`src/rtl/nibble_pack_ctrl.sv`:
```
// Nibble-to-byte sequencing controller: pack, sign/zero extend, replicate.
// Orphaned upper nibbles are flushed as partial bytes after an idle timeout.
module nibble_pack_ctrl #(
    parameter int unsigned TIMEOUT_CYCLES = 15
) (
    input  logic       i_clk,
    input  logic       i_rst_n,
    input  logic [1:0] i_mode,
    input  logic       i_nib_valid,
    input  logic [3:0] i_nib_data,
    output logic       o_nib_ready,
    output logic       o_byte_valid,
    output logic [7:0] o_byte_data,
    input  logic       i_byte_ready,
    output logic       o_byte_partial,
    output logic       o_busy,
    output logic [7:0] o_flush_cnt
);

    typedef enum logic {
        S_IDLE,
        S_HALF
    } state_t;

    localparam logic [7:0] TMO = 8'(TIMEOUT_CYCLES);

    state_t     state;
    state_t     state_nx;
    logic [3:0] held;
    logic [3:0] held_nx;
    logic [7:0] cnt;
    logic [7:0] cnt_nx;
    logic [7:0] data_nx;
    logic       partial_nx;
    logic       load;
    logic       flush;
    logic       nib_acc;
    logic       byte_acc;
    logic       tmo_hit;

    assign o_nib_ready = !o_byte_valid | i_byte_ready;
    assign nib_acc     = i_nib_valid & o_nib_ready;
    assign byte_acc    = o_byte_valid & i_byte_ready;
    assign tmo_hit     = (TMO != 8'd0) && (cnt == TMO);
    assign o_busy      = (state == S_HALF) | o_byte_valid;

    always_comb begin
        state_nx   = state;
        held_nx    = held;
        cnt_nx     = cnt;
        data_nx    = o_byte_data;
        partial_nx = o_byte_partial;
        load       = 1'b0;
        flush      = 1'b0;
        unique case (state)
            S_IDLE: begin
                if (nib_acc) begin
                    partial_nx = 1'b0;
                    unique case (i_mode)
                        2'b00: begin
                            held_nx  = i_nib_data;
                            cnt_nx   = 8'd0;
                            state_nx = S_HALF;
                        end
                        2'b01: begin
                            load    = 1'b1;
                            data_nx = {{4{i_nib_data[3]}}, i_nib_data};
                        end
                        2'b10: begin
                            load    = 1'b1;
                            data_nx = {4'h0, i_nib_data};
                        end
                        2'b11: begin
                            load    = 1'b1;
                            data_nx = {8{i_nib_data[0]}};
                        end
                    endcase
                end
            end
            S_HALF: begin
                if (nib_acc) begin
                    load       = 1'b1;
                    data_nx    = {held, i_nib_data};
                    partial_nx = 1'b0;
                    cnt_nx     = 8'd0;
                    state_nx   = S_IDLE;
                end else if (tmo_hit && o_nib_ready) begin
                    load       = 1'b1;
                    flush      = 1'b1;
                    data_nx    = {held, 4'h0};
                    partial_nx = 1'b1;
                    cnt_nx     = 8'd0;
                    state_nx   = S_IDLE;
                end else if (cnt != TMO) begin
                    cnt_nx = cnt + 8'd1;
                end
            end
        endcase
    end

    always_ff @(posedge i_clk or negedge i_rst_n) begin
        if (!i_rst_n) begin
            state          <= S_IDLE;
            held           <= 4'h0;
            cnt            <= 8'd0;
            o_byte_valid   <= 1'b0;
            o_byte_data    <= 8'h00;
            o_byte_partial <= 1'b0;
            o_flush_cnt    <= 8'd0;
        end else begin
            state <= state_nx;
            held  <= held_nx;
            cnt   <= cnt_nx;
            // A new load takes priority over the transfer-driven clear.
            if (load) begin
                o_byte_valid   <= 1'b1;
                o_byte_data    <= data_nx;
                o_byte_partial <= partial_nx;
            end else if (byte_acc) begin
                o_byte_valid <= 1'b0;
            end
            if (flush && (o_flush_cnt != 8'hFF)) begin
                o_flush_cnt <= o_flush_cnt + 8'd1;
            end
        end
    end

endmodule

```
`config.mk`:
```
export PLATFORM = asap7
export DESIGN_NAME = nibble_pack_ctrl
export DESIGN_NICKNAME = d
export VERILOG_FILES = /design/src/rtl/nibble_pack_ctrl.sv
export SDC_FILE = /design/constraint.sdc
export NUM_CORES = 1
export LEC_CHECK = 0
export BUFFER_PORTS_ARGS = -buffer_cell BUFx2_ASAP7_75t_R
export CORE_MARGIN = 1.5
export CORE_UTILIZATION = 57
export CORNER = TC
export CTS_CLUSTER_DIAMETER = 15
export DETAILED_ROUTE_END_ITERATION = 8
export PLACE_DENSITY = 0.81
export SLEW_MARGIN = 30
export SYNTH_ARGS = -nofsm -noshare
export SYNTH_HDL_FRONTEND = slang
export SYNTH_SLANG_ARGS = --single-unit
```
`constraint.sdc`:
```
# times in ps, capacitances in fF
create_clock -name i_clk -period 370 [get_ports i_clk]
set_input_delay 18.5 -clock i_clk [delete_from_list [all_inputs] [get_ports i_clk]]
set_output_delay 18.5 -clock i_clk [all_outputs]
set_load 1 [all_outputs]
```
# == After elaboration in Yosys (flattened, before gate mapping) ==
# Index checks and enable logic that the tools add are counted.
# word_totals
register_bits,31
inputBits,10
output_inout_bits,20
word_cells,64
# classes
add_sub_neg,2
n_eq_ne,11
n_mux,29
bitwise,5
n_reduce_logical,10
# op_table
op,count
$mux 8,8
$pmux 8 s2,2
$pmux 8 s3,1
$add 8x1->8 const B,2
$mux 1,15
$reduce_and 3->1,3
$eq 8x4->1 const B,1
$ne 4x1->1 const B,2
$ne 8x4->1 const B,1
$ne 8x8->1 const B,1
$pmux 1 s2,3
$eq 2x2->1 const B,2
$reduce_and 4->1,1
$ne 3x1->1 const B,1
$reduce_or 3->1,1
$and 1x1->1,2
$eq 2x1->1 const B,1
$logic_and 1x1->1,2
$logic_not 2->1,1
$ne 2x1->1 const B,1
$ne 2x2->1 const B,1
$or 1x1->1,2
$reduce_bool 2->1,1
$logic_not 1->1,1
$not 1->1,1

# == Longest topological paths before layout ==
# Gate-level depths: netlist of run 1.
# depth
ltp_word,7
ltp_mapped,6
mapped_depth_nobuf,5

# == Worst setup path before layout of run 1 ==
# No wires, ideal clock.
# synth_path
path_type,register to register
start,register cnt[1]
end,register o_flush_cnt[7]
setup_time_ps,28.0
arrival_time_ps,266.2
required_time_ps,342.0
slack_ps,75.8
stages_incl_launch_ff,5
n_path_buf,0
period_less_slack_ps,294.2
cell_sequence,DFFASRHQNx1 -> OR4x1 -> OR5x1 -> OR5x1 -> OAI21x1
# synth_via
elab_chain_len,6
# synth_rtl
item,line,source
"start, declared",31,logic [7:0] cnt;
"start signal, assigned",113,cnt <= cnt_nx;
$eq 8x4->1,44,assign tmo_hit = (TMO != 8'd0) && (cnt == TMO);
$logic_and 1x1->1,87,end else if (tmo_hit && o_nib_ready) begin
$mux 1,87,
$mux 1,81,if (nib_acc) begin
$mux 1,55,unique case (state)
$logic_and 1x1->1,122,if (flush && (o_flush_cnt != 8'hFF)) begin
"end signal, assigned",123,o_flush_cnt <= o_flush_cnt + 8'd1;
"end, declared",17,output logic [7:0] o_flush_cnt
# No other way between the ends.
# A chain may end at the register's enable or synchronous reset.

# == Worst setup path after layout of run 1 ==
# Same ends and word-level chain as after synthesis.

==> results of run 1 <==
[cells in the final DEF, fill, tap and decap left out, types with 6 or more instances in the layout]
cell | Yosys | final
BUFx2 | 5 | 41
AO21x1 | 24 | 24
INVx1 | 29 | 29
NOR2x1 | 12 | 12
TIEHIx1 | 1 | 31
DFFASRHQNx1 | 31 | 31
AND4x1 | 10 | 10
OA21x2 | 11 | 11
OAI21x1 | 6 | 6
[cell type report]
class	instances	area (um2)
multi-input cells	111	11.9
well taps	48	1.40
clock buffers	8	0.714
fillers	250	12.0
inverters	29	1.27
flip-flops and latches	31	11.8
repair buffers	36	2.65
tie cells	31	1.36
[routing by layer]
metal  routed length, um  part of all wire (%)  vias up
M1                     -                     -      726
M2                   174                    37     1022
M3                   233                    50      103
M4                    48                    10       19
M5                    12                   2.6        0
M6                     0                     0        0
M7                     0                     0        -
[critical path: cells and delay by family (launching register included)]
family | cells | cell delay [ps]
and+or+nand+nor | 3 | 190
DFF | 1 | 85
AOI/OAI and AO/OA | 1 | 16
[report_power, final]
group	switching, W	internal [W]
combinational	0.0000385	0.0000372
sequential	0.0000111	0.0000988
clock	0.0000316	0.0000302
total	0.0000812	0.000166
[logic make-up (layout without fill, tap and decap cells)]
group | Yosys count | count (layout) | share of synthesized area, %
buf+inv | 35 | 73 | 7.00
other cells | 1 | 31 | 0.172
flops | 31 | 31 | 46.2
simple gates | 57 | 57 | 22.7
xor+xnor | 3 | 3 | 1.89
compound gates | 51 | 51 | 22.0
[per-stage QoR]
| stage | hold WS (ps) | power, W | util (%) | std cells | area [um2] |
|---|---|---|---|---|---|
| 6_report | 1.33 | 0.000247 | 72.0 | 294 | 31.0 |
| 5_1_grt | 2.22 | 0.000256 | 72.0 | 294 | 31.0 |
| 4_1_cts | 1.73 | 0.000248 | 72.0 | 294 | 31.0 |
| 3_5_place_dp | 44.5 | 0.000188 | 69.5 | 281 | 29.9 |
| 3_3_place_gp | 44.9 | 0.000187 | 69.5 | 281 | 29.9 |
| 2_1_floorplan | -2.66 | 0.000169 | - | 208 | 26.7 |
[synth_stat cells]
master / count / share of area [%]
AND2x2: 2 / 0.69
AND3x1: 4 / 1.4
AND3x2: 1 / 0.40
AND4x1: 10 / 4.0
AND5x1: 2 / 0.92
AO21x1: 24 / 8.3
AO31x2: 2 / 1.8
AO32x1: 2 / 0.92
AOI211x1: 2 / 1.4
AOI21x1: 1 / 0.46
AOI22x1: 2 / 1.1
BUFx2: 5 / 1.4
BUFx6f: 1 / 0.57
DFFASRHQNx1: 31 / 46
INVx1: 29 / 5.0
NAND2x1: 4 / 1.4
NAND3x1: 1 / 0.63
NOR2x1: 12 / 4.1
NOR3x1: 4 / 2.5
OA21x2: 11 / 4.4
OA31x2: 1 / 0.86
OAI21x1: 6 / 2.8
OR2x2: 3 / 1.0
OR3x1: 5 / 1.7
OR4x1: 4 / 1.6
OR5x1: 5 / 2.3
TIEHIx1: 1 / 0.17
XNOR2x2: 3 / 1.9
[sequential cells by signal (all words and copies together) (netlist names)]
name,flops
cnt,8
o_byte_data,8
o_flush_cnt,8
held,4
o_byte_partial,1
o_byte_valid,1
state,1
[how the worst max path moves through the flow]
stage	endpoint	start	slack, ps	cells past startpoint
finish	o_flush_cnt[7]$_DFFE_PN0P_	cnt[1]$_DFFE_PN0P_	59	4
global route	o_flush_cnt[7]$_DFFE_PN0P_	cnt[1]$_DFFE_PN0P_	52	4
CTS	o_flush_cnt[7]$_DFFE_PN0P_	cnt[1]$_DFFE_PN0P_	61	4
detailed placement	o_flush_cnt[7]$_DFFE_PN0P_	cnt[1]$_DFFE_PN0P_	61	4
global placement	o_flush_cnt[7]$_DFFE_PN0P_	cnt[1]$_DFFE_PN0P_	64	4
floorplan	o_flush_cnt[7]$_DFFE_PN0P_	cnt[1]$_DFFE_PN0P_	76	4
==> impl_results.md, run 1 <==
- Sequential-to-total area share from yosys stat: 46.2%
- Row count: 24
- Global-route track usage on M2: 14.4%
- Max rail drop VDD: 0.00190 V
- PD cells: 7980 nW/um2
- Total Neg Setup Slack: 0 ps
- Yosys warning total: 1
- Clock Latency Late Sink: 50 ps
- Vias after detailed routing: 1,870
- RSZ-0062 raised after global routing: false
- H-tree Lvls: 2
- Slew at the pin closest to its max-slew limit: 132 ps
- Grt M4 use: 3.09%
- Initial cell density of the core: 59.1%
- Clock root buffer master: BUFx2
- Hold/Removal Path Class: primary input to async pin
- Max-cap violation count: 0
- Fin crit share: 84.0%
- Die height: 9.68 um
- Reg clk slew, reported paths: 28 ps
- Post-CTS setup repair buffer count: 0
- Reg2Reg Launch Point: cnt[1]$_DFFE_PN0P_
- CTS tree: built
- Sink Count: 31
- Final Critical Period: 311 ps
- Crit-path max cell delay: 85 ps
- Share of cells above drive strength 1: 27.2%
- R2R depth: 4
- Vias in the first global route: 1,764
- Detailed-route wire length: 470 um
- Total core area: 43.0 um2
- Peak Freq: 3220 MHz
- Antenna-violating nets left: 0
- Final Skew: 4.24 ps
- Slew headroom: 58.6%
- First-pass GRT wire length: 790 um
- #FFs+latches synth: 31
- Final slew viol count: 0
- Max Root-Sink Buffers: 2
- Critical path type: register to register
- I/O Buffers: 29
- FF-to-FF End: o_flush_cnt[7]$_DFFE_PN0P_
- Final setup vio count: 0
- Status: finished clean
- 1st-iter DRT viols: 31
- Worst setup margin: 59.0 ps
- DR pass1 iterations: 4
- Cts-stage hold buffer count: 5
- Num CTS Buffers: 5
- Avg Cell Area, Syn: 0.143 um2
- GRT busiest layer: M2
- Crit. End Element: register
- PostCTS Resize Cnt: 0
- Worst Path Required: 401 ps
- Reg2Reg Setup Slack: 59 ps
- Synth Instances: 178
- DP Worst Slack: 60.6 ps
- Count of different cell masters after synthesis: 28
- Crit-path cells: OR4x1, OR5x1, OR5x1, OAI21x1
- N_diodes: 0
- Top-Level Pins: 30
- Grt total ovfl: 0
- Leak: 21.5 nW
- Largest net degree at the start of global routing: 32
- Slowest CP cell: DFFASRHQNx1
- Hpwl dp: 365 um
- Routability Congestion: 0.515
- Area growth syn-to-layout: 21.9%
- Cell Area, Synth: 25.4 um2
- GRT Util Overall: 6.71%
- Global Route M3 Usage: 13.3%
- Startpoint Class: register
- Vias/cell: 6.36
- # nets final: 255
- Drc violations: 0
- Die Wd: 9.68 um
- Final hold viol count: 0
- Die ar.: 93.7 um2
- Wire per inst: 1.60 um
- Worst EP arrival: 342 ps
- Critical path peak fanout: 7
- Most used cell, CP: OR5x1
Note: power is estimated with default switching activity, not from simulation.
==> inputs of run 2 (changes only) <==
==> constraint.sdc (replaced) <==
# times in ps, capacitances in fF
create_clock -name i_clk -period 305 [get_ports i_clk]
set_input_delay 15.25 -clock i_clk [delete_from_list [all_inputs] [get_ports i_clk]]
set_output_delay 15.25 -clock i_clk [all_outputs]
set_load 1 [all_outputs]
==> run 2 against run 1 <==
  * Core utilization grew 2.1 points
  * Sequential cell count stayed put
  * Worst setup slack worse by 45 ps
  * Sequential power grew 18%
  * Sequential share of layout area shrank 1.1 points
  * Routed wire length up 5.1%
  * Register-to-register slack got worse by 45 ps
  * Die area did not move
  * Cell count is 3.4% higher
  * Critical endpoint unchanged
  * Largest power group unchanged
  * Highest routed layer unchanged
==> impl_results.md, run 2 (synthesis results as in run 1) <==
- Status: finished clean
- H-tree Lvls: 2 (unchanged)
- Top-Level Pins: 30 (unchanged)
- Internal power: 0.000212 W (+27%)
- Die ar.: 93.7 um2 (unchanged)
- Critical path type: register to register
- Die Wd: 9.68 um (unchanged)
- PostCTS Resize Cnt: 0 (unchanged)
- Max Root-Sink Buffers: 2 (unchanged)
- Die height: 9.68 um (unchanged)
- I/O Buffers: 29 (unchanged)
- Reg clk slew, reported paths: 29 ps (about the same)
- Hold/Removal Path Class: primary input to register
- Fin crit share: 95.3% (+11 points)
- Dpl cell area: 30.3 um2 (+1.2%)
- Final slew viol count: 0 (unchanged)
- Vias in the first global route: 1,788 (+1.4%)
- Post-CTS setup repair buffer count: 0 (unchanged)
- Clock Latency Late Sink: 51 ps (about the same)
- Slew at the pin closest to its max-slew limit: 85.9 ps (-46.5 ps)
- Share of cells above drive strength 1: 30.1% (+2.8 points)
- 1st-iter DRT viols: 32 (+3.2%)
- Num CTS Buffers: 5 (unchanged)
- Cts-stage hold buffer count: 9 (+4)
- Largest net degree at the start of global routing: 18 (-44%)
- Worst EP arrival: 322 ps (-20 ps)
- Critical path peak fanout: 7 (unchanged)
- Vias after detailed routing: 1,953 (+4.4%)
- N_diodes: 0 (unchanged)
- Most common library cell in the layout ignoring fill and taps: BUFx2
- Biggest regs: cnt (8), o_byte_data (8), o_flush_cnt (8)
- Final Critical Period: 291 ps (-20.4 ps)
- DR pass1 iterations: 4 (unchanged)
- Part of the power in the clock network: 26.5% (+1.5 points)
- Startpoint Class: register
- Antenna-violating nets left: 0 (unchanged)
- Tot Pwr: 0.000315 W (+27%)
- Combinational fraction of design power: 32.3% (+1.7 points)
- Total Neg Setup Slack: 0 ps (unchanged)
- Peak Freq: 3440 MHz (+7.0%)
- Crit. End Element: register
- Final Skew: 3.89 ps (-0.351 ps)
- Detailed-route wire length: 494 um (+5.1%)
- # nets final: 265 (+3.9%)
- Total core area: 43.0 um2 (unchanged)
- Switch Pwr: 0.000103 W (+27%)
- Max-cap violation count: 0 (unchanged)
- Area growth syn-to-layout: 25.4%
- Drc violations: 0 (unchanged)
- PD cells: 9870 nW/um2 (+24%)
- Sink Count: 31 (unchanged)
- RSZ-0062 raised after global routing: false
- Vias/cell: 6.42 (+1.0%)
- Initial cell density of the core: 59.1% (unchanged)
- Hpwl dp: 368 um (+0.90%)
- Row count: 24 (unchanged)
- Final setup vio count: 0 (unchanged)
- First-pass GRT wire length: 819 um (+3.7%)
- Leak: 22.8 nW (+5.9%)
- Reg power frac: 41.2% (-3.2 points)
- Final hold viol count: 0 (unchanged)
- CTS tree: built
- GRT Util Overall: 6.94% (+0.23 points)
- Sw Share: 32.7% (-0.077 points)
- Wire per inst: 1.63 um (+1.6%)
- Slew headroom: 73.2% (+15 points)
- Grt total ovfl: 0 (unchanged)
- Routability Congestion: 0.515 (-0.16%)
- Clock root buffer master: BUFx2
- Max rail drop VDD: 0.00204 V (+7.3%)
- Post-route cell area: 31.9 um2 (+2.9%)
- Worst Path Required: 336 ps (-65 ps)
- Most frequent cells in the layout: BUFx2 (45), DFFASRHQNx1 (31), TIEHIx1 (31)
run 2: layout make-up:
cell class,instances,area [um2]
clock buffer,7,0.744
clock inverter,1,0.0729
fill,228,11.2
inverter,29,1.27
multi-input combinational,111,11.9
sequential,31,11.8
tap,48,1.40
tie,31,1.36
timing repair buffer,46,3.44
run 2: critical path, cell delays in order (launching register included):
cell	delay, ps
DFFASRHQNx1	68
OR4x1	53
OR5x1	69
OR5x1	64
OAI21x1	16
run 2: per-layer routing:
metal	vias to the layer above	share of wire, %	track usage (%)	wire length [um]
M2	1065	37	14.9	184
M4	20	9.9	3.09	49
M6	0	0	0	0
M3	122	50	13.6	246
M7	-	0	0	0
M1	746	-	-	-
M5	0	2.6	2.27	13
run 2: metrics by stage:
stage	hold slack (ps)	worst slack [ps]	instances	util [%]
4_1_cts	0.154	17.2	302	73.7
3_5_place_dp	42.0	17.3	285	70.3
6_report	2.70	14.4	304	74.1
5_1_grt	0.937	10.1	304	74.1
3_3_place_gp	41.5	18.6	285	70.3
2_1_floorplan	-5.91	10.8	208	-
run 2: power by group through the flow:
stage	clock, W	combinational (W)	sequential (W)
CTS	0.0000840	0.000102	0.000130
global route	0.0000874	0.000107	0.000131
finish	0.0000834	0.000102	0.000130
detailed placement	0	0.0000992	0.000133
global placement	0	0.0000983	0.000133
floorplan	0	0.0000701	0.000135
run 2: final timing paths:
| check | startpoint | to | slack, ps | cells past startpoint |
|---|---|---|---|---|
| min reg2reg | o_flush_cnt[3]$_DFFE_PN0P_ | o_flush_cnt[3]$_DFFE_PN0P_ | 66 | 1 |
| min | i_byte_ready | o_byte_valid$_DFFE_PN0P_ | 3 | 3 |
| max reg2reg | cnt[3]$_DFFE_PN0P_ | o_flush_cnt[7]$_DFFE_PN0P_ | 14 | 4 |
| max | cnt[3]$_DFFE_PN0P_ | o_flush_cnt[7]$_DFFE_PN0P_ | 14 | 4 |
| max in group asynchronous | i_rst_n | cnt[5]$_DFFE_PN0P_ | 210 | 5 |
| min in group asynchronous | i_rst_n | cnt[1]$_DFFE_PN0P_ | 15 | 4 |
==> inputs of run 3 (changes only) <==
--- a/config.mk
+++ b/config.mk
@@ -7,11 +7,11 @@
 export LEC_CHECK = 0
 export BUFFER_PORTS_ARGS = -buffer_cell BUFx2_ASAP7_75t_R
 export CORE_MARGIN = 1.5
-export CORE_UTILIZATION = 57
+export CORE_UTILIZATION = 61
 export CORNER = TC
 export CTS_CLUSTER_DIAMETER = 15
 export DETAILED_ROUTE_END_ITERATION = 8
-export PLACE_DENSITY = 0.81
+export PLACE_DENSITY = 0.86
 export SLEW_MARGIN = 30
 export SYNTH_ARGS = -nofsm -noshare
 export SYNTH_HDL_FRONTEND = slang
==> constraint.sdc (replaced) <==
# times in ps, capacitances in fF
create_clock -name i_clk -period 335 [get_ports i_clk]
set_input_delay 16.75 -clock i_clk [delete_from_list [all_inputs] [get_ports i_clk]]
set_output_delay 16.75 -clock i_clk [all_outputs]
set_load 1 [all_outputs]
==> run 3 against run 2 <==
  * Total power fell by 12%
  * Clock power down 17%
  * Critical path depth stayed put
  * Worst hold slack better by 0.95 ps
  * Core utilization is 4.1 points higher
  * Maximum frequency grew 1.2%
  * Combinational power decreased by 11%
  * Highest routed layer unchanged
==> impl_results.md, run 3 (synthesis results as in run 1) <==
- Status: finished clean
- Wire per inst: 1.62 um (about the same)
- Area growth syn-to-layout: 22.6%
- Largest net degree at the start of global routing: 32 (+14)
- Num CTS Buffers: 5 (unchanged)
- Final setup vio count: 0 (unchanged)
- Die ar.: 89.4 um2 (-4.6%)
- Drc violations: 0 (unchanged)
- # nets final: 258 (-2.6%)
- I/O Buffers: 29 (unchanged)
- Leak: 21.9 nW (-3.9%)
- Share of cells above drive strength 1: 28.1% (-2.0 points)
- Detailed-route wire length: 479 um (-3.0%)
- Most frequent cells in the layout: BUFx2 (42), DFFASRHQNx1 (31), TIEHIx1 (31)
- PostCTS Resize Cnt: 0 (unchanged)
- Routability Congestion: 0.496 (-3.6%)
- Hpwl dp: 365 um (-0.84%)
- Fin cells: 295 (-3.0%)
- Worst Path Required: 366 ps (+30 ps)
- Vias after detailed routing: 1,930 (-1.2%)
- H-tree Lvls: 2 (unchanged)
- Fin crit share: 85.7% (-9.6 points)
- Reg2Reg Launch Point: cnt[3]$_DFFE_PN0P_
- Initial cell density of the core: 63.7% (+4.6 points)
- Final hold viol count: 0 (unchanged)
- Crit. End Element: register
- Max-cap violation count: 0 (unchanged)
- Antenna-violating nets left: 0 (unchanged)
- Tot Pwr: 0.000278 W (-12%)
- First-pass GRT wire length: 800 um (-2.3%)
- DR pass1 iterations: 2 (-2)
- Grt total ovfl: 0 (unchanged)
- Biggest regs: cnt (8), o_byte_data (8), o_flush_cnt (8)
- Top-Level Pins: 30 (unchanged)
- N_diodes: 0 (unchanged)
- Sink Count: 31 (unchanged)
- 1st-iter DRT viols: 55 (+72%)
- Most common library cell in the layout ignoring fill and taps: BUFx2
- Worst EP arrival: 318 ps (-4 ps)
- Total core area: 39.9 um2 (-7.3%)
- CTS tree: built
- Reg clk slew, reported paths: 29 ps (about the same)
- Max rail drop VDD: 0.00308 V (+51%)
- Die Wd: 9.46 um (-2.3%)
- Worst setup path startpoint: cnt[3]$_DFFE_PN0P_
- Startpoint Class: register
- Critical path peak fanout: 7 (unchanged)
- Critical path type: register to register
- GRT Util Overall: 6.92% (-0.016 points)
- RSZ-0062 raised after global routing: false
- Die height: 9.46 um (-2.3%)
- Row count: 23 (-4.2%)
- Max Root-Sink Buffers: 2 (unchanged)
- Final Critical Period: 287 ps (-3.57 ps)
- Hold/Removal Path Class: primary input to register
- Final Util: 78.2% (+4.1 points)
- Slew headroom: 57.6% (-16 points)
- Slew at the pin closest to its max-slew limit: 136 ps (+49.7 ps)
- Peak Freq: 3480 MHz (+1.2%)
- Clock root buffer master: BUFx2
- Dpl cell area: 30.0 um2 (-0.77%)
- Hold path start: i_nib_data[2]
- Final slew viol count: 0 (unchanged)
- Vias/cell: 6.54 (+1.8%)
- Post-route cell area: 31.2 um2 (-2.2%)
- Final Skew: 3.84 ps (-0.0540 ps)
- Vias in the first global route: 1,751 (-2.1%)
- Total Neg Setup Slack: 0 ps (unchanged)
- Clock Latency Late Sink: 50 ps (about the same)
- Placed insts: 281 (-1.4%)
- PD cells: 8930 nW/um2 (-9.6%)
## run 3: stage by stage
step	hold WS, ps	worst slack (ps)
CTS	0.638	47.4
finish	3.65	48.0
floorplan	-4.41	40.8
global placement	43.4	51.7
global route	0.869	39.5
detailed placement	43.8	48.9
## run 3: worst max-delay path, stage by stage, from the launching register on
cell         delay, ps
DFFASRHQNx1         69
OR4x1               52
OR5x1               68
OR5x1               63
OAI21x1             16
## run 3: final timing paths
path / end / slack [ps] / depth (start not counted)
worst max-delay path: o_flush_cnt[7]$_DFFE_PN0P_ / 48 / 4
worst min-delay path: held[2]$_DFFE_PN0P_ / 4 / 3
worst max register to register: o_flush_cnt[7]$_DFFE_PN0P_ / 48 / 4
worst min register to register: o_flush_cnt[3]$_DFFE_PN0P_ / 65 / 1
max in group asynchronous: cnt[2]$_DFFE_PN0P_ / 286 / 3
min in group asynchronous: o_byte_data[1]$_DFFE_PN0P_ / 15 / 3
## run 3: final cells by class
cell class / count / area (um2)
Clock buffer: 8 / 0.714
Fill cell: 212 / 8.72
Inverter: 29 / 1.27
Multi-Input combinational cell: 111 / 11.9
Sequential cell: 31 / 11.8
Tap cell: 46 / 1.34
Tie cell: 31 / 1.36
Timing Repair Buffer: 39 / 2.90
## run 3: routing by layer
layer,global-route usage (%),wire length (um)
M2,15.4,176
M3,13.4,231
M4,2.94,56
M5,2.10,13
M6,0,0
M7,0,0
## run 3: power breakdown
part	internal (W)	switching (W)	total, W
Combinational	0.0000439	0.0000467	0.0000906
Sequential	0.000109	0.00000918	0.000118
Clock	0.0000334	0.0000361	0.0000695
## run 3: timing repair
| item | in CTS | in global routing |
|---|---|---|
| setup buffers | 0 | 0 |
| hold endpoints to repair | 36 | 1 |
| hold buffers | 5 | 1 |
